This design was run with a modified .lib file in place of the original IHP SG13G2 PDK's. Gate delays, capacitances and power were changed (see the excerpt below), so these are not the results of the original IHP SG13G2. The PDK's .lef, .gds and wire RC files are unchanged.

==> src/rtl/window_scan_engine_if.sv <==
// Bundle of the pixel-read bus, window output stream and scan control
// signals of the window scan engine. The master side is the engine;
// the slave side is the surrounding memory/consumer environment.
interface window_scan_engine_if #(
  parameter int WINDOW_SIZE = 3,
  parameter int PIXEL_WIDTH = 1,
  parameter int ADDR_WIDTH  = 8
);
  // scan control
  logic                                       start;
  logic                                       filterReady;
  logic                                       filterDone;
  // pixel read bus
  logic [ADDR_WIDTH-1:0]                      xAddressOut;
  logic [ADDR_WIDTH-1:0]                      yAddressOut;
  logic                                       readEnable;
  logic [PIXEL_WIDTH-1:0]                     dataIn;
  // window stream
  logic [WINDOW_SIZE*WINDOW_SIZE*PIXEL_WIDTH-1:0] windowData;
  logic [ADDR_WIDTH-1:0]                      xCenterAddress;
  logic [ADDR_WIDTH-1:0]                      yCenterAddress;
  logic                                       windowValid;
  logic                                       windowReady;

  modport master (
    input  start, dataIn, windowReady,
    output filterReady, filterDone, xAddressOut, yAddressOut, readEnable,
           windowData, xCenterAddress, yCenterAddress, windowValid
  );

  modport slave (
    output start, dataIn, windowReady,
    input  filterReady, filterDone, xAddressOut, yAddressOut, readEnable,
           windowData, xCenterAddress, yCenterAddress, windowValid
  );
endinterface

==> src/rtl/window_scan_engine.sv <==
// Window scan engine: walks a WINDOW_SIZE x WINDOW_SIZE window across an
// image in raster order, fetches each window's pixels from a fixed-latency
// memory, and presents the captured window with a valid/ready handshake.
module window_scan_engine #(
  parameter int WINDOW_SIZE  = 3,
  parameter int IMAGE_WIDTH  = 240,
  parameter int IMAGE_HEIGHT = 180,
  parameter int WINDOW_STEP  = 1,
  parameter int PIXEL_WIDTH  = 1,
  parameter int ADDR_WIDTH   = 8,
  parameter int READ_LATENCY = 2
) (
  input logic                   clk,
  input logic                   reset,
  window_scan_engine_if.master  bus
);

  localparam int N     = WINDOW_SIZE * WINDOW_SIZE;
  localparam int IW    = $clog2(WINDOW_SIZE);
  localparam int CW    = $clog2(N);
  localparam int HALF  = (WINDOW_SIZE - 1) / 2;
  localparam int X_MAX = IMAGE_WIDTH - WINDOW_SIZE;
  localparam int Y_MAX = IMAGE_HEIGHT - WINDOW_SIZE;

  typedef enum logic [2:0] {
    S_IDLE,
    S_FETCH,
    S_WAIT,
    S_OUTPUT,
    S_DONE
  } state_t;

  state_t                  state_reg;
  state_t                  state_next;
  logic [ADDR_WIDTH-1:0]   x_pos_reg;
  logic [ADDR_WIDTH-1:0]   y_pos_reg;
  logic [IW-1:0]           i_reg;
  logic [IW-1:0]           j_reg;
  logic [CW-1:0]           cap_cnt_reg;
  logic [READ_LATENCY-1:0] re_dly_reg;
  logic [N*PIXEL_WIDTH-1:0] window_data;

  logic                    read_en;
  logic                    win_valid;
  logic                    f_ready;
  logic                    f_done;

  // Origin advance: one extra bit so the overflow test cannot wrap.
  logic [ADDR_WIDTH:0]     x_step;
  logic [ADDR_WIDTH:0]     y_step;
  logic                    x_wrap;
  logic                    y_wrap;
  logic                    fetch_last;
  logic                    capture;
  logic                    capture_last;
  logic                    handshake;

  assign x_step       = {1'b0, x_pos_reg} + (ADDR_WIDTH+1)'(WINDOW_STEP);
  assign y_step       = {1'b0, y_pos_reg} + (ADDR_WIDTH+1)'(WINDOW_STEP);
  assign x_wrap       = x_step > (ADDR_WIDTH+1)'(X_MAX);
  assign y_wrap       = y_step > (ADDR_WIDTH+1)'(Y_MAX);
  assign fetch_last   = (i_reg == IW'(WINDOW_SIZE-1)) && (j_reg == IW'(WINDOW_SIZE-1));
  assign capture      = re_dly_reg[READ_LATENCY-1];
  assign capture_last = capture && (cap_cnt_reg == CW'(N-1));
  assign handshake    = (state_reg == S_OUTPUT) && bus.windowReady;

  // State register.
  always_ff @(posedge clk) begin
    if (reset) begin
      state_reg <= S_IDLE;
    end else begin
      state_reg <= state_next;
    end
  end

  // Next-state logic.
  always_comb begin
    state_next = state_reg;
    case (state_reg)
      S_IDLE:   if (bus.start) state_next = S_FETCH;
      S_FETCH:  if (fetch_last) state_next = S_WAIT;
      S_WAIT:   if (capture_last) state_next = S_OUTPUT;
      S_OUTPUT: if (bus.windowReady) state_next = (x_wrap && y_wrap) ? S_DONE : S_FETCH;
      S_DONE:   state_next = S_IDLE;
      default:  state_next = S_IDLE;
    endcase
  end

  // State-decoded outputs.
  always_comb begin
    read_en   = 1'b0;
    win_valid = 1'b0;
    f_ready   = 1'b0;
    f_done    = 1'b0;
    case (state_reg)
      S_IDLE:   f_ready   = 1'b1;
      S_FETCH:  read_en   = 1'b1;
      S_OUTPUT: win_valid = 1'b1;
      S_DONE:   f_done    = 1'b1;
      default:  ;
    endcase
  end

  // Window origin and in-window read counters (j is the column, fastest).
  always_ff @(posedge clk) begin
    if (reset) begin
      x_pos_reg <= '0;
      y_pos_reg <= '0;
      i_reg     <= '0;
      j_reg     <= '0;
    end else begin
      if (state_reg == S_FETCH) begin
        if (j_reg == IW'(WINDOW_SIZE-1)) begin
          j_reg <= '0;
          i_reg <= (i_reg == IW'(WINDOW_SIZE-1)) ? '0 : i_reg + 1'b1;
        end else begin
          j_reg <= j_reg + 1'b1;
        end
      end
      if (handshake) begin
        if (x_wrap) begin
          x_pos_reg <= '0;
          // The last position returns the origin to (0,0) for the next scan.
          y_pos_reg <= y_wrap ? '0 : y_step[ADDR_WIDTH-1:0];
        end else begin
          x_pos_reg <= x_step[ADDR_WIDTH-1:0];
        end
      end
    end
  end

  // Read-valid delay line and capture slot counter; returns still in flight
  // at reset are dropped because the delay line is cleared with it.
  always_ff @(posedge clk) begin
    if (reset) begin
      re_dly_reg  <= '0;
      cap_cnt_reg <= '0;
    end else begin
      re_dly_reg <= READ_LATENCY'({re_dly_reg, read_en});
      if (capture) begin
        cap_cnt_reg <= capture_last ? '0 : cap_cnt_reg + 1'b1;
      end
    end
  end

  // One register per window slot, written when the capture counter hits it.
  genvar gi;
  generate
    for (gi = 0; gi < N; gi++) begin : g_slot
      logic [PIXEL_WIDTH-1:0] slot_reg;
      // Store the returning pixel into this slot.
      always_ff @(posedge clk) begin
        if (reset) begin
          slot_reg <= '0;
        end else if (capture && (cap_cnt_reg == CW'(gi))) begin
          slot_reg <= bus.dataIn;
        end
      end
      assign window_data[gi*PIXEL_WIDTH +: PIXEL_WIDTH] = slot_reg;
    end
  endgenerate

  assign bus.xAddressOut    = x_pos_reg + ADDR_WIDTH'(j_reg);
  assign bus.yAddressOut    = y_pos_reg + ADDR_WIDTH'(i_reg);
  assign bus.readEnable     = read_en;
  assign bus.windowData     = window_data;
  assign bus.xCenterAddress = x_pos_reg + ADDR_WIDTH'(HALF);
  assign bus.yCenterAddress = y_pos_reg + ADDR_WIDTH'(HALF);
  assign bus.windowValid    = win_valid;
  assign bus.filterReady    = f_ready;
  assign bus.filterDone     = f_done;

endmodule

==> src/flat_wrapper.sv <==
// flat-port wrapper written by rule: the top's interface ports become plain ports
module window_scan_engine_flat 
#(
  parameter int WINDOW_SIZE  = 3,
  parameter int IMAGE_WIDTH  = 240,
  parameter int IMAGE_HEIGHT = 180,
  parameter int WINDOW_STEP  = 1,
  parameter int PIXEL_WIDTH  = 1,
  parameter int ADDR_WIDTH   = 8,
  parameter int READ_LATENCY = 2
)
  (clk, reset, bus_start, bus_dataIn, bus_windowReady, bus_filterReady, bus_filterDone, bus_xAddressOut, bus_yAddressOut, bus_readEnable, bus_windowData, bus_xCenterAddress, bus_yCenterAddress, bus_windowValid);
  window_scan_engine_if #(.WINDOW_SIZE(WINDOW_SIZE), .PIXEL_WIDTH(PIXEL_WIDTH), .ADDR_WIDTH(ADDR_WIDTH)) bus_i ();
  input logic clk;
  input logic reset;
  input wire logic [$bits(bus_i.start)-1:0] bus_start;
  input wire logic [$bits(bus_i.dataIn)-1:0] bus_dataIn;
  input wire logic [$bits(bus_i.windowReady)-1:0] bus_windowReady;
  output wire logic [$bits(bus_i.filterReady)-1:0] bus_filterReady;
  output wire logic [$bits(bus_i.filterDone)-1:0] bus_filterDone;
  output wire logic [$bits(bus_i.xAddressOut)-1:0] bus_xAddressOut;
  output wire logic [$bits(bus_i.yAddressOut)-1:0] bus_yAddressOut;
  output wire logic [$bits(bus_i.readEnable)-1:0] bus_readEnable;
  output wire logic [$bits(bus_i.windowData)-1:0] bus_windowData;
  output wire logic [$bits(bus_i.xCenterAddress)-1:0] bus_xCenterAddress;
  output wire logic [$bits(bus_i.yCenterAddress)-1:0] bus_yCenterAddress;
  output wire logic [$bits(bus_i.windowValid)-1:0] bus_windowValid;
  assign bus_i.start = bus_start;
  assign bus_i.dataIn = bus_dataIn;
  assign bus_i.windowReady = bus_windowReady;
  assign bus_filterReady = bus_i.filterReady;
  assign bus_filterDone = bus_i.filterDone;
  assign bus_xAddressOut = bus_i.xAddressOut;
  assign bus_yAddressOut = bus_i.yAddressOut;
  assign bus_readEnable = bus_i.readEnable;
  assign bus_windowData = bus_i.windowData;
  assign bus_xCenterAddress = bus_i.xCenterAddress;
  assign bus_yCenterAddress = bus_i.yCenterAddress;
  assign bus_windowValid = bus_i.windowValid;
  window_scan_engine #(.WINDOW_SIZE(WINDOW_SIZE), .IMAGE_WIDTH(IMAGE_WIDTH), .IMAGE_HEIGHT(IMAGE_HEIGHT), .WINDOW_STEP(WINDOW_STEP), .PIXEL_WIDTH(PIXEL_WIDTH), .ADDR_WIDTH(ADDR_WIDTH), .READ_LATENCY(READ_LATENCY)) u_core (.clk(clk), .reset(reset), .bus(bus_i));
endmodule
==> config.mk <==
export PLATFORM = ihp-sg13g2
export DESIGN_NAME = window_scan_engine_flat
export DESIGN_NICKNAME = d
export VERILOG_FILES = /design/src/rtl/window_scan_engine_if.sv /design/src/rtl/window_scan_engine.sv /design/src/flat_wrapper.sv
export SDC_FILE = /design/constraint.sdc
export NUM_CORES = 1
export LEC_CHECK = 0
export BUFFER_PORTS_ARGS = -buffer_cell sg13g2_buf_2
export CAP_MARGIN = 20
export CORE_ASPECT_RATIO = 1.2
export CORE_MARGIN = 35
export CORE_UTILIZATION = 55
export CTS_CLUSTER_DIAMETER = 50
export DETAILED_ROUTE_END_ITERATION = 10
export LIB_FILES = /design/modified/sg13g2_stdcell_typ_1p20V_25C.lib
export PLACE_DENSITY = 0.8
export SETUP_SLACK_MARGIN = 0.02
export SYNTH_ARGS = -nofsm -noshare
export SYNTH_HDL_FRONTEND = slang
export SYNTH_SLANG_ARGS = --single-unit
==> constraint.sdc <==
create_clock -name clk -period 3.3 [get_ports clk]
set_input_delay 0.165 -clock clk [delete_from_list [all_inputs] [get_ports clk]]
set_output_delay 0.165 -clock clk [all_outputs]
set_load 0.05 [all_outputs]
==> ihp-sg13g2_excerpts/config.mk <==
# From ihp-sg13g2/config.mk (excerpt)
# The design's config.mk overrides what is set with ?=.
export DONT_USE_CELLS += \
sg13g2_lgcp_1 \
sg13g2_sighold \
sg13g2_slgcp_1 \
sg13g2_dfrbp_2
export MIN_ROUTING_LAYER    ?= Metal2
export MAX_ROUTING_LAYER    ?= Metal5
==> ihp-sg13g2_excerpts/tech.lef <==
# From ihp-sg13g2/lef/sg13g2_tech.lef (excerpt)
LAYER Metal1
  TYPE ROUTING ;
  DIRECTION HORIZONTAL ;
  PITCH 0.42 ;
  WIDTH 0.16 ;
END Metal1
LAYER Metal2
  TYPE ROUTING ;
  DIRECTION VERTICAL ;
  PITCH 0.48 ;
  WIDTH 0.20 ;
END Metal2
LAYER Metal3
  TYPE ROUTING ;
  DIRECTION HORIZONTAL ;
  PITCH 0.42 ;
  WIDTH 0.20 ;
END Metal3
LAYER Metal4
  TYPE ROUTING ;
  DIRECTION VERTICAL ;
  PITCH 0.48 ;
  WIDTH 0.20 ;
END Metal4
LAYER Metal5
  TYPE ROUTING ;
  DIRECTION HORIZONTAL ;
  PITCH 0.42 ;
  WIDTH 0.20 ;
END Metal5
# From ihp-sg13g2/lef/sg13g2_stdcell.lef (excerpt)
SITE CoreSite
  CLASS CORE ;
  SIZE 0.48 BY 3.78 ;
END CoreSite
==> ihp-sg13g2_excerpts/setRC.tcl <==
# From ihp-sg13g2/setRC.tcl (excerpt)
# kohm/um and pF/um, for estimates until the routed wires are extracted.
set_layer_rc -layer Metal2 -resistance 2.53519E-03 -capacitance 1.69121E-04
set_layer_rc -layer Metal3 -resistance 1.54329E-03 -capacitance 1.82832E-04
set_layer_rc -layer Metal4 -resistance 6.31424E-04 -capacitance 1.66454E-04
set_layer_rc -layer Metal5 -resistance 6.84051E-04 -capacitance 8.57431E-05
set_wire_rc -signal -resistance 2.07259E-03 -capacitance 1.73072E-04
set_wire_rc -clock -resistance 2.48603E-03 -capacitance 1.44812E-04
==> ihp-sg13g2_excerpts/modified/cells.lib <==
/* Modified .lib (not the original IHP SG13G2 values) */
/* An excerpt, not the whole library; the values are the modified ones that the flow read. Cells:
   for some kinds of gate, the type with the most instances after synthesis (run 1). Some cells of
   the worst setup path after layout (run 1) are included. Delay tables are given for some arcs of
   that path, cut to the rows and columns near its slews and loads. The other tables are samples,
   cut to their first index points. Everything else is left out. */
/* /design/modified/sg13g2_stdcell_typ_1p20V_25C.lib (modified) */
library (sg13g2_stdcell_typ_1p20V_25C) {
  delay_model : table_lookup;
  capacitive_load_unit (1,pf);
  leakage_power_unit : "1pW";
  time_unit : "1ns";
  voltage_unit : "1V";
  nom_voltage : 1.2;
  power_lut_template (POWER_7x7ds1) {
    variable_1 : input_transition_time;
    variable_2 : total_output_net_capacitance;
  }
  lu_table_template (TIMING_DELAY_7x7ds1) {
    variable_1 : input_net_transition;
    variable_2 : total_output_net_capacitance;
  }
  power_lut_template (passive_POWER_7x1ds1) {
    variable_1 : input_transition_time;
  }
  cell (sg13g2_a21oi_1) {
    area : 9.072;
    cell_leakage_power : 204.914;
    pin (Y) {
      direction : "output";
      function : "!((A1*A2)+B1)";
      max_capacitance : 0.3;
      timing () {
        related_pin : "A1";
        timing_sense : negative_unate;
        timing_type : combinational;
        cell_fall (TIMING_DELAY_7x7ds1) {
          index_1 ("0.0186, 0.0966, 0.174");
          index_2 ("0.001, 0.0234");
          values ( \
            "0.0465949, 0.158447", \
            "0.0809865, 0.208019", \
            "0.102502, 0.251618" \
          );
        }
      }
      internal_power () {
        related_pin : "B1";
        rise_power (POWER_7x7ds1) {
          index_1 ("0.0186, 0.0966, 0.174");
          index_2 ("0.001, 0.0234");
          values ( \
            "0.00242526, 0.00290915", \
            "0.00236097, 0.00264001", \
            "0.00252751, 0.00255723" \
          );
        }
      }
    }
    pin (A1) {
      direction : "input";
      capacitance : 0.00349615;
    }
    pin (A2) {
      direction : "input";
      capacitance : 0.00353741;
    }
    pin (B1) {
      direction : "input";
      capacitance : 0.00333882;
    }
  }
  cell (sg13g2_and2_1) {
    area : 9.072;
    cell_leakage_power : 159.628;
    pin (X) {
      direction : "output";
      function : "(A*B)";
      max_capacitance : 0.3;
      timing () {
        related_pin : "A";
        timing_sense : positive_unate;
        timing_type : combinational;
        cell_rise (TIMING_DELAY_7x7ds1) {
          index_1 ("0.0186, 0.0966");
          index_2 ("0.001, 0.0234");
          values ( \
            "0.0609937, 0.124275", \
            "0.0906082, 0.154785" \
          );
        }
      }
    }
    pin (A) {
      direction : "input";
      capacitance : 0.00233916;
    }
    pin (B) {
      direction : "input";
      capacitance : 0.00233323;
    }
  }
  cell (sg13g2_buf_1) {
    area : 7.2576;
    cell_leakage_power : 92.6663;
    pin (X) {
      direction : "output";
      function : "A";
      max_capacitance : 0.3;
      timing () {
        related_pin : "A";
        timing_sense : positive_unate;
        timing_type : combinational;
        cell_fall (TIMING_DELAY_7x7ds1) {
          index_1 ("0.0186, 0.0966, 0.174, 0.3294");
          index_2 ("0.0234, 0.039, 0.0648");
          values ( \
            "0.115443, 0.152768, 0.21418", \
            "0.152086, 0.189481, 0.250942", \
            "0.174906, 0.212419, 0.274043", \
            "0.20821, 0.245621, 0.307314" \
          );
        }
      }
    }
    pin (A) {
      direction : "input";
      capacitance : 0.00291977;
    }
  }
  cell (sg13g2_dfrbpq_1) {
    area : 48.9888;
    cell_leakage_power : 439.044;
    pin (Q) {
      direction : "output";
      function : "IQ";
      max_capacitance : 0.3;
      timing () {
        related_pin : "CLK";
        timing_sense : non_unate;
        timing_type : rising_edge;
        cell_rise (TIMING_DELAY_7x7ds1) {
          index_1 ("0.0186, 0.0966");
          index_2 ("0.0234, 0.039");
          values ( \
            "0.1994, 0.238385", \
            "0.233732, 0.272821" \
          );
        }
      }
    }
    pin (CLK) {
      direction : "input";
      capacitance : 0.00246502;
      internal_power () {
        rise_power (passive_POWER_7x1ds1) {
          index_1 ("0.0186, 0.0966");
          values ( \
            "0.00961072, 0.00927463" \
          );
        }
      }
    }
    pin (D) {
      direction : "input";
      capacitance : 0.00126346;
    }
    pin (RESET_B) {
      direction : "input";
      capacitance : 0.00452713;
    }
    ff (IQ,IQN) {
      clear : "RESET_B'";
      clocked_on : "CLK";
      next_state : "D";
    }
  }
  cell (sg13g2_inv_1) {
    area : 5.4432;
    cell_leakage_power : 71.8236;
    pin (Y) {
      direction : "output";
      function : "!(A)";
      max_capacitance : 0.3;
      timing () {
        related_pin : "A";
        timing_sense : negative_unate;
        timing_type : combinational;
        cell_rise (TIMING_DELAY_7x7ds1) {
          index_1 ("0.0186, 0.0966");
          index_2 ("0.001, 0.0234");
          values ( \
            "0.0195365, 0.0806521", \
            "0.0378417, 0.12101" \
          );
        }
      }
    }
    pin (A) {
      direction : "input";
      capacitance : 0.00372769;
    }
  }
  cell (sg13g2_mux2_1) {
    area : 18.144;
    cell_leakage_power : 339.948;
    pin (X) {
      direction : "output";
      function : "(!S*A0)+(S*A1)";
      max_capacitance : 0.3;
      timing () {
        related_pin : "A0";
        timing_sense : positive_unate;
        timing_type : combinational;
        cell_rise (TIMING_DELAY_7x7ds1) {
          index_1 ("0.0186, 0.0966");
          index_2 ("0.001, 0.0234, 0.039");
          values ( \
            "0.080873, 0.153164, 0.198604", \
            "0.117227, 0.189858, 0.235397" \
          );
        }
      }
    }
    pin (A0) {
      direction : "input";
      capacitance : 0.00269713;
    }
    pin (A1) {
      direction : "input";
      capacitance : 0.00279807;
    }
    pin (S) {
      direction : "input";
      capacitance : 0.0048988;
    }
  }
  cell (sg13g2_nand2_1) {
    area : 7.2576;
    cell_leakage_power : 68.2463;
    pin (Y) {
      direction : "output";
      function : "!(A*B)";
      max_capacitance : 0.3;
    }
    pin (A) {
      direction : "input";
      capacitance : 0.00300137;
    }
    pin (B) {
      direction : "input";
      capacitance : 0.00309724;
    }
  }
  cell (sg13g2_nand3_1) {
    area : 9.072;
    pin (Y) {
      direction : "output";
      function : "!(A*B*C)";
      max_capacitance : 0.3;
      timing () {
        related_pin : "C";
        timing_sense : negative_unate;
        timing_type : combinational;
        cell_fall (TIMING_DELAY_7x7ds1) {
          index_1 ("0.0186, 0.0966");
          index_2 ("0.0234, 0.039");
          values ( \
            "0.311871, 0.462418", \
            "0.362496, 0.513849" \
          );
        }
      }
    }
    pin (A) {
      direction : "input";
      capacitance : 0.00299496;
    }
    pin (B) {
      direction : "input";
      capacitance : 0.00312987;
    }
    pin (C) {
      direction : "input";
      capacitance : 0.00309834;
    }
  }
  cell (sg13g2_nor2_1) {
    area : 7.2576;
    cell_leakage_power : 132.678;
    pin (Y) {
      direction : "output";
      function : "!(A+B)";
      max_capacitance : 0.3;
    }
    pin (A) {
      direction : "input";
      capacitance : 0.00304068;
    }
    pin (B) {
      direction : "input";
      capacitance : 0.00291906;
    }
  }
  cell (sg13g2_nor2b_2) {
    area : 12.7008;
    pin (Y) {
      direction : "output";
      function : "!(A+!B_N)";
      max_capacitance : 0.6;
      timing () {
        related_pin : "B_N";
        timing_sense : positive_unate;
        timing_type : combinational;
        cell_rise (TIMING_DELAY_7x7ds1) {
          index_1 ("0.0966, 0.174, 0.3294");
          index_2 ("0.001, 0.0468, 0.078");
          values ( \
            "0.124745, 0.269776, 0.366165", \
            "0.151758, 0.297638, 0.393989", \
            "0.191419, 0.339009, 0.435401" \
          );
        }
      }
    }
    pin (A) {
      direction : "input";
      capacitance : 0.00567165;
    }
    pin (B_N) {
      direction : "input";
      capacitance : 0.00268047;
    }
  }
  cell (sg13g2_o21ai_1) {
    area : 9.072;
    cell_leakage_power : 126.64;
    pin (Y) {
      direction : "output";
      function : "!((A1+A2)*B1)";
      max_capacitance : 0.3;
      timing () {
        related_pin : "A1";
        timing_sense : negative_unate;
        timing_type : combinational;
        cell_rise (TIMING_DELAY_7x7ds1) {
          index_1 ("0.0186, 0.0966, 0.174");
          index_2 ("0.001, 0.0234, 0.039");
          values ( \
            "0.103604, 0.346622, 0.513025", \
            "0.14779, 0.39685, 0.563692", \
            "0.17652, 0.439836, 0.607288" \
          );
        }
      }
    }
    pin (A1) {
      direction : "input";
      capacitance : 0.00394471;
    }
    pin (A2) {
      direction : "input";
      capacitance : 0.0039085;
    }
    pin (B1) {
      direction : "input";
      capacitance : 0.00375527;
    }
  }
  cell (sg13g2_or3_1) {
    area : 12.7008;
    pin (X) {
      direction : "output";
      function : "(A+B+C)";
      max_capacitance : 0.3;
      timing () {
        related_pin : "B";
        timing_sense : positive_unate;
        timing_type : combinational;
        cell_fall (TIMING_DELAY_7x7ds1) {
          index_1 ("0.174, 0.3294, 0.6408");
          index_2 ("0.001, 0.0234, 0.039");
          values ( \
            "0.233863, 0.335288, 0.386107", \
            "0.276073, 0.381889, 0.433372", \
            "0.334338, 0.449106, 0.502224" \
          );
        }
      }
    }
    pin (A) {
      direction : "input";
      capacitance : 0.00316496;
    }
    pin (B) {
      direction : "input";
      capacitance : 0.00308371;
    }
    pin (C) {
      direction : "input";
      capacitance : 0.00293176;
    }
  }
  cell (sg13g2_or4_1) {
    area : 14.5152;
    cell_leakage_power : 158.86;
    pin (X) {
      direction : "output";
      function : "(A+B+C+D)";
      max_capacitance : 0.3;
    }
    pin (A) {
      direction : "input";
      capacitance : 0.00315718;
    }
    pin (B) {
      direction : "input";
      capacitance : 0.00304652;
    }
    pin (C) {
      direction : "input";
      capacitance : 0.00300656;
    }
    pin (D) {
      direction : "input";
      capacitance : 0.00290639;
    }
  }
  cell (sg13g2_tiehi) {
    area : 7.2576;
    cell_leakage_power : 49.3562;
    pin (L_HI) {
      direction : "output";
      function : "1";
    }
  }
  cell (sg13g2_xnor2_1) {
    area : 14.5152;
    cell_leakage_power : 222.034;
    pin (Y) {
      direction : "output";
      function : "!(A^B)";
      max_capacitance : 0.3;
      timing () {
        related_pin : "A";
        timing_sense : non_unate;
        timing_type : combinational;
        cell_rise (TIMING_DELAY_7x7ds1) {
          index_1 ("0.0186, 0.0966");
          index_2 ("0.001, 0.0234, 0.039");
          values ( \
            "0.0669072, 0.22929, 0.339907", \
            "0.100783, 0.268857, 0.379921" \
          );
        }
      }
      internal_power () {
        related_pin : "B";
        rise_power (POWER_7x7ds1) {
          index_1 ("0.0186, 0.0966");
          index_2 ("0.001, 0.0234");
          values ( \
            "0.00501144, 0.00499061", \
            "0.00479901, 0.00489833" \
          );
        }
      }
    }
    pin (A) {
      direction : "input";
      capacitance : 0.00489096;
    }
    pin (B) {
      direction : "input";
      capacitance : 0.00442683;
    }
  }
}
Results with the modified .lib:
---- The excerpt's cells in the synthesized netlist (run 1) ----
cells by type
  library cell      count  total area (sq um)
  dfrbpq_1          38     1,861.6
  xnor2_1           30     435.5
  a21oi_1           25     226.8
  nand2_1           23     166.9
  nor2_1            20     145.2
  buf_1             17     123.4
  nand3_1           16     145.2
  o21ai_1           11     99.8
  inv_1             10     54.4
  and2_1            8      72.6
  mux2_1            7      127.0
  or4_1             4      58.1
  or3_1             2      25.4
  nor2b_2           1      12.7
  tiehi             1      7.3
  other types (16)  71     794.7
  all cells         284    4,356.3

---- Cell delays on the worst setup path of the routed design (run 1) ----
With extracted wires. A load is pins plus wire; the timer also models wire resistance, so a delay can differ from the table's value at that load.
launch
  path type ............................... register -> register
  launch clock arrival .................... 0.2497 ns
arc by arc
  library cell  arc       edge in and out  wire delay to the input (ns)  input transition (ns)  load (pF)  arc delay (ns)
  dfrbpq_1      CLK to Q  rise to rise     0.0000                        0.0425                 0.0322     0.2319
  nor2b_2       B_N to Y  rise to rise     0.0002                        0.1226                 0.0151     0.1786
  nand3_1       C to Y    rise to fall     0.0001                        0.0883                 0.0346     0.4650
  or3_1         B to X    fall to fall     0.0003                        0.4825                 0.0290     0.4333
  buf_1         A to X    fall to fall     0.0003                        0.1526                 0.0408     0.2097
  o21ai_1       A1 to Y   fall to rise     0.0012                        0.1412                 0.0058     0.2189
  a21oi_1       A1 to Y   rise to fall     0.0000                        0.1549                 0.0027     0.1079
at the end point
  arrival ................................. 2.0972 ns
  required time ........................... 3.4337 ns
  slack ................................... 1.3365 ns

Results with the modified .lib:
==> out/results.txt, run 1 <==
CTS tree: built
Period minus WS final: 1.963 ns
pre-CTS setup slack: 1.369 ns
synthesis-to-layout area growth: 18.24%
# IOs: 50
H-tree lvl count: 3
Clock Skew: 0.003798 ns
CTS root buf: buf_4
Overflow after GRT: 0
CP max stage delay: 0.46 ns
simple-gate portion of the synthesized area: 26.82%
top sig layer: Metal4
global-route wire length before repair: 12,870 um
Core ar.: 7666 um^2
RSZ-0062 raised after global routing: no
DIE HEIGHT: 167.5 um
Avg Cell Area, Syn: 15.34 um^2
global-route usage over all layers: 4.409%
maximum fanout along the worst path: 8
distinct cell type count after synthesis: 31
Slowest-stage cell, CP: nand3_1
WP data arrival: 2.10 ns
status: complete, no violations
MaxCap Viol Count: 0
most frequent cell after synthesis: dfrbpq_1
CP Class: flip-flop to flip-flop
Synth area leaders: dfrbpq_1 (43%), xnor2_1 (10%), a21oi_1 (5.2%), nand2_1 (3.8%), nand3_1 (3.3%)
CTS Buf Count: 9
Nets: 382
Max VDD drop: 2.593 mV
CP Buf/Inv Count: 1
Setup violations, final: 0
Clock Latency Late Sink: 0.25 ns
Post-synth top flop: dfrbpq_1
Largest register FFs: 9
final setup TNS: 0 ns
mux cell area share after synthesis: 2.915%
Yosys top cell area share: 42.73%
Max Fclk: 0.5093 GHz
Synth Cell Area: 4356 um^2
CTS sink cnt: 38
initial core utilization: 56.83%
cts hold-fix bufs: 0
CTS Buffer Depth: 2
final worst slack: 1.337 ns
initial antenna violation count: 0
CP top delay family: simple AND/OR/NAND/NOR gates
Metal4 WL: 100 um
Compound-Gate Fraction of Synth Area: 8.329%
Ys Warns: 1
post-CTS resize count: 0
Yosys reg bits: 38
final WL: 8142 um
Die W: 151.2 um
list of most frequent post-synthesis cells: dfrbpq_1 (38), xnor2_1 (30), a21oi_1 (25)
Worst-path clk slew: 0.04 ns
slew margin rel.: 80.76%
post-synthesis xor/xnor area fraction: 13.33%
Critical Path Start Type: flip-flop
final slew viol count: 0
fin util: 67.20%
largest area contributor in the netlist: dfrbpq_1
post-synthesis sequential area ratio: 42.73%
antenna viol nets, final: 0
dpl hpwl: 6701 um
vias post-DR: 2,051
# fillers: 398
largest net degree at the start of global routing: 9
DR pass1 iterations: 4
crit-path cells: nor2b_2 > nand3_1 > or3_1 > buf_1 > o21ai_1 > a21oi_1
final hold violations: 0
worst endpoint required time: 3.43 ns
Synth Instances: 284
wire per inst: 21.60 um
vias in the first global route: 2,018
Metal2 WL: 4674 um
CP endpoint kind: flip-flop
DRC: 0
fin crit share: 59.50%
1st-iter DRT viols: 90
tap cell count: 0
Leak Pwr: 0.1645 uW
via/cell ratio: 5.440
share of cells above drive strength 1: 15.92%
WL Metal3: 3367 um
Worst Tran Pin Value: 0.4825 ns
Pwr per Cell Area: 149.5 nW/um^2
Antenna Cells: 0
HP Class: input port to flip-flop
max-fanout violation count: 0
Die ar.: 25,330 um^2
setup bufs post-CTS: 0
row count: 25
largest family of logic cells by synthesized area: simple AND/OR/NAND/NOR gates
RePlAce Congestion: 0.5119
PortBufs: 49
[cell type report]
class,instances,area [um^2],area share [%]
multi-input cells,213,2239,43.47
flip-flops and latches,38,1862,36.14
repair buffers,67,575.2,11.17
tie cells,38,275.8,5.354
clock buffers,11,145.2,2.818
inverters,10,54.43,1.057
[report_power, final]
part	switching (uW)	internal (uW)
Combinational	23.8	8.01
Sequential	3.63	545
Clock	98.7	90.3
Total	126	644
[final timing paths]
check,startpoint,endpoint,slack (ns),cells after the start
setup / recovery,u_core.state_reg[0],u_core.y_pos_reg[2],1.34,6
hold / removal,reset,u_core.x_pos_reg[2],0.1,2
setup reg to reg,u_core.state_reg[0],u_core.y_pos_reg[2],1.34,6
hold reg to reg,u_core.re_dly_reg[0],u_core.re_dly_reg[1],0.25,1
[cells by family (layout without fill, tap and decap cells)]
logic type / after synthesis / in the layout
XOR/XNOR: 40 / 40
buffers and inverters: 32 / 88
other: 1 / 38
AO/OA/AOI/OAI: 39 / 39
multiplexers: 7 / 7
flip-flops: 38 / 38
AND/OR/NAND/NOR: 127 / 127
[cell usage in the layout (no fill, tap or decap), types with 4 or more instances in the layout]
master,count
buf_1,20
nor2_1,20
inv_1,10
nand2b_1,5
nor3_1,13
nand3_1,16
mux2_1,7
o21ai_1,11
nand4_1,6
nand2_1,23
buf_2,49
nor2b_1,13
or4_1,4
xor2_1,10
a21oi_1,25
nor4_1,5
buf_4,9
dfrbpq_1,38
and2_1,8
tiehi,38
xnor2_1,30
[metal layers]
metal / track usage [%] / up-vias
Metal1: - / 1132
Metal4: 0 / 0
Metal3: 6.593 / 23
Metal2: 11.61 / 896
Metal5: 0 / -
[metrics by stage]
step / instances / cell area, um^2 / hold slack, ns / total power [uW]
2_1_floorplan: 321 / 4625 / 0.2309 / 576.8
3_3_place_gp: 366 / 5006 / 0.2351 / 586.2
3_5_place_dp: 366 / 5006 / 0.2429 / 587.2
4_1_cts: 377 / 5151 / 0.08360 / 774.3
5_1_grt: 377 / 5151 / 0.08561 / 795.5
6_report: 377 / 5151 / 0.09679 / 770.0
No activity file was read; power rests on OpenSTA's default activity.
==> run 2, diff against run 1 <==
--- a/config.mk
+++ b/config.mk
@@ -9,11 +9,11 @@
 export CAP_MARGIN = 20
 export CORE_ASPECT_RATIO = 1.2
 export CORE_MARGIN = 35
-export CORE_UTILIZATION = 55
+export CORE_UTILIZATION = 51
 export CTS_CLUSTER_DIAMETER = 50
 export DETAILED_ROUTE_END_ITERATION = 10
 export LIB_FILES = /design/modified/sg13g2_stdcell_typ_1p20V_25C.lib
-export PLACE_DENSITY = 0.8
+export PLACE_DENSITY = 0.78
 export SETUP_SLACK_MARGIN = 0.02
 export SYNTH_ARGS = -nofsm -noshare
 export SYNTH_HDL_FRONTEND = slang
==> constraint.sdc (replaced) <==
create_clock -name clk -period 1.8 [get_ports clk]
set_input_delay 0.09 -clock clk [delete_from_list [all_inputs] [get_ports clk]]
set_output_delay 0.09 -clock clk [all_outputs]
set_load 0.05 [all_outputs]
Results with the modified .lib:
==> run 2 against run 1 <==
  * Non-clock buffer count grew 7
  * Design area rose by 1.6%
  * Highest routed layer is now Metal5
  * Largest cell class unchanged
  * First-iteration DRC count rose by 28%
  * Worst setup slack worse by 1.2 ns
  * Cell count up 1.9%
  * Critical path depth fell by 1
  * Critical path type is now flip-flop to output pin
  * Routed wire length is 6.7% higher
==> out/results.txt, run 2 (synthesized netlist as in run 1, its figures left out) <==
final instance area: 5233 um^2 (+1.6%)
Worst-path clk slew: 0.04 ns (about the same)
most common cell after layout, fill and taps aside: buf_2
CP endpoint kind: output pin
H-tree lvl count: 3 (unchanged)
dpl hpwl: 6976 um (+4.1%)
wire per inst: 22.62 um (+4.7%)
CTS Buf Count: 9 (unchanged)
RSZ-0062 raised after global routing: yes
largest net degree at the start of global routing: 9 (unchanged)
WP data arrival: 1.57 ns (-0.53 ns)
antenna viol nets, final: 0 (unchanged)
final WL: 8685 um (+6.7%)
1st-iter DRT viols: 115 (+28%)
CP top delay family: simple AND/OR/NAND/NOR gates
Clock Skew: 0.004247 ns (+0.0004486 ns)
Max VDD drop: 7.883 mV (+200%)
final hold violations: 0 (unchanged)
initial core utilization: 52.77% (-4.1 points)
Hold Crit Depth: 3 (+1)
status: complete, no violations
Largest register FFs: 9 (unchanged)
HP Class: input port to flip-flop
MaxCap Viol Count: 0 (unchanged)
# fillers: 447 (+12%)
Setup violations, final: 0 (unchanged)
pre-CTS setup slack: 0.2496 ns (-1.119 ns)
global-route wire length before repair: 13,380 um (+4.0%)
# IOs: 50 (unchanged)
non-filler cells, final: 384 (+1.9%)
RePlAce Congestion: 0.5082 (-0.72%)
FF/Latch Area: 1863 um^2 (about the same)
Critical Path Start Type: flip-flop
commonest non-fill, non-tap cells in the layout: buf_2 (47), tiehi (38), dfrbpq_1 (37)
slew margin rel.: 85.65% (+4.9 points)
DIE HEIGHT: 171.2 um (+2.2%)
Die ar.: 26,440 um^2 (+4.4%)
vias in the first global route: 2,019 (+0.050%)
CTS Buffer Depth: 2 (unchanged)
reg-to-reg startpoint: u_core.state_reg[0]
initial antenna violation count: 0 (unchanged)
critical path depth in cells: 5 (-1)
dpl cells: 369 (+0.82%)
PortBufs: 49 (unchanged)
Leak Pwr: 0.1895 uW (+15%)
CTS root buf: buf_4
area used by multi-input combinational logic: 2248 um^2 (+0.41%)
CP max stage delay: 0.30 ns (-0.16 ns)
CP Class: flip-flop to output pin
Slowest-stage cell, CP: nand4_1
Die W: 154.4 um (+2.1%)
CP Buf/Inv Count: 2 (+1)
max-fanout violation count: 0 (unchanged)
DRC: 0 (unchanged)
tap cell count: 0 (unchanged)
crit-path cells: buf_1 > and4_1 > nand4_1 > xnor2_1 > buf_2
synthesis-to-layout area growth: 20.12%
global-route usage over all layers: 4.457% (+0.048 points)
Max Fclk: 0.6021 GHz
Overflow after GRT: 0 (unchanged)
CTS sink cnt: 38 (unchanged)
fin crit share: 92.27%
HP Start: bus_dataIn
Worst Tran Pin Value: 0.3597 ns (-0.1228 ns)
final worst slack: 0.1391 ns (-1.197 ns)
row count: 26 (+4.0%)
Nets: 389 (+1.8%)
depth of the worst register-to-register path: 6 (unchanged)
placed inst area: 5028 um^2 (+0.43%)
via/cell ratio: 5.563 (+2.2%)
vias post-DR: 2,136 (+4.1%)
Core ar.: 8256 um^2 (+7.7%)
maximum fanout along the worst path: 7 (-1)
DR pass1 iterations: 4 (unchanged)
Antenna Cells: 0 (unchanged)
Pwr per Cell Area: 271.1 nW/um^2 (+81%)
reg2reg setup slack: 0.24 ns (-1.10 ns)
share of cells above drive strength 1: 16.67% (+0.75 points)
Period minus WS final: 1.661 ns
Clock Latency Late Sink: 0.25 ns (about the same)
worst endpoint required time: 1.71 ns (-1.72 ns)
worst setup path startpoint: u_core.x_pos_reg[0]
final slew viol count: 0 (unchanged)
CTS tree: built
## run 2: per-stage QoR
stage	util, %	power, uW	hold slack, ns	TNS [ns]
6_report	63.38	1418	0.1230	0
5_1_grt	63.38	1467	0.1075	-0.0004760
4_1_cts	63.03	1432	0.1067	0
3_5_place_dp	60.90	1076	0.2348	0
3_3_place_gp	60.90	1075	0.2328	0
2_1_floorplan	-	1057	0.2230	0
## run 2: area by class of cell
type                    instances  area share [%]
flip-flops and latches         38           35.61
tie cells                      38           5.270
inverters                      10           1.040
clock buffers                  11           2.774
multi-input cells             213           42.96
repair buffers                 74           12.34
## run 2: metal layers
| metal | wire length [um] | track usage (%) |
|---|---|---|
| Metal2 | 5031 | 12.67 |
| Metal3 | 3365 | 5.937 |
| Metal4 | 284 | 0 |
| Metal5 | 3 | 0 |
## run 2: where the power goes
group | switching [uW] | internal (uW)
Sequential | 6.57 | 1000
Clock | 186 | 166
Combinational | 44.1 | 15.7
Total | 237 | 1180
## run 2: tightest hold or removal path, cell delays in order
cell,delay (ns)
buf_2,0.07
mux2_1,0.11
nor2b_1,0.07
## run 2: repair_timing
item / in CTS / in global routing
pin swaps: 2 / 5
gates resized for setup: 0 / 6
setup buffers: 2 / 1
hold buffers: 1 / 0
hold endpoints to repair: 1 / 0
setup endpoints to repair: 1 / 6
## run 2: final timing paths
kind	to
worst max register to register	u_core.y_pos_reg[4]
worst min-delay path	u_core.g_slot[6].slot_reg
worst min register to register	u_core.re_dly_reg[1]
worst max-delay path	bus_xCenterAddress[7]
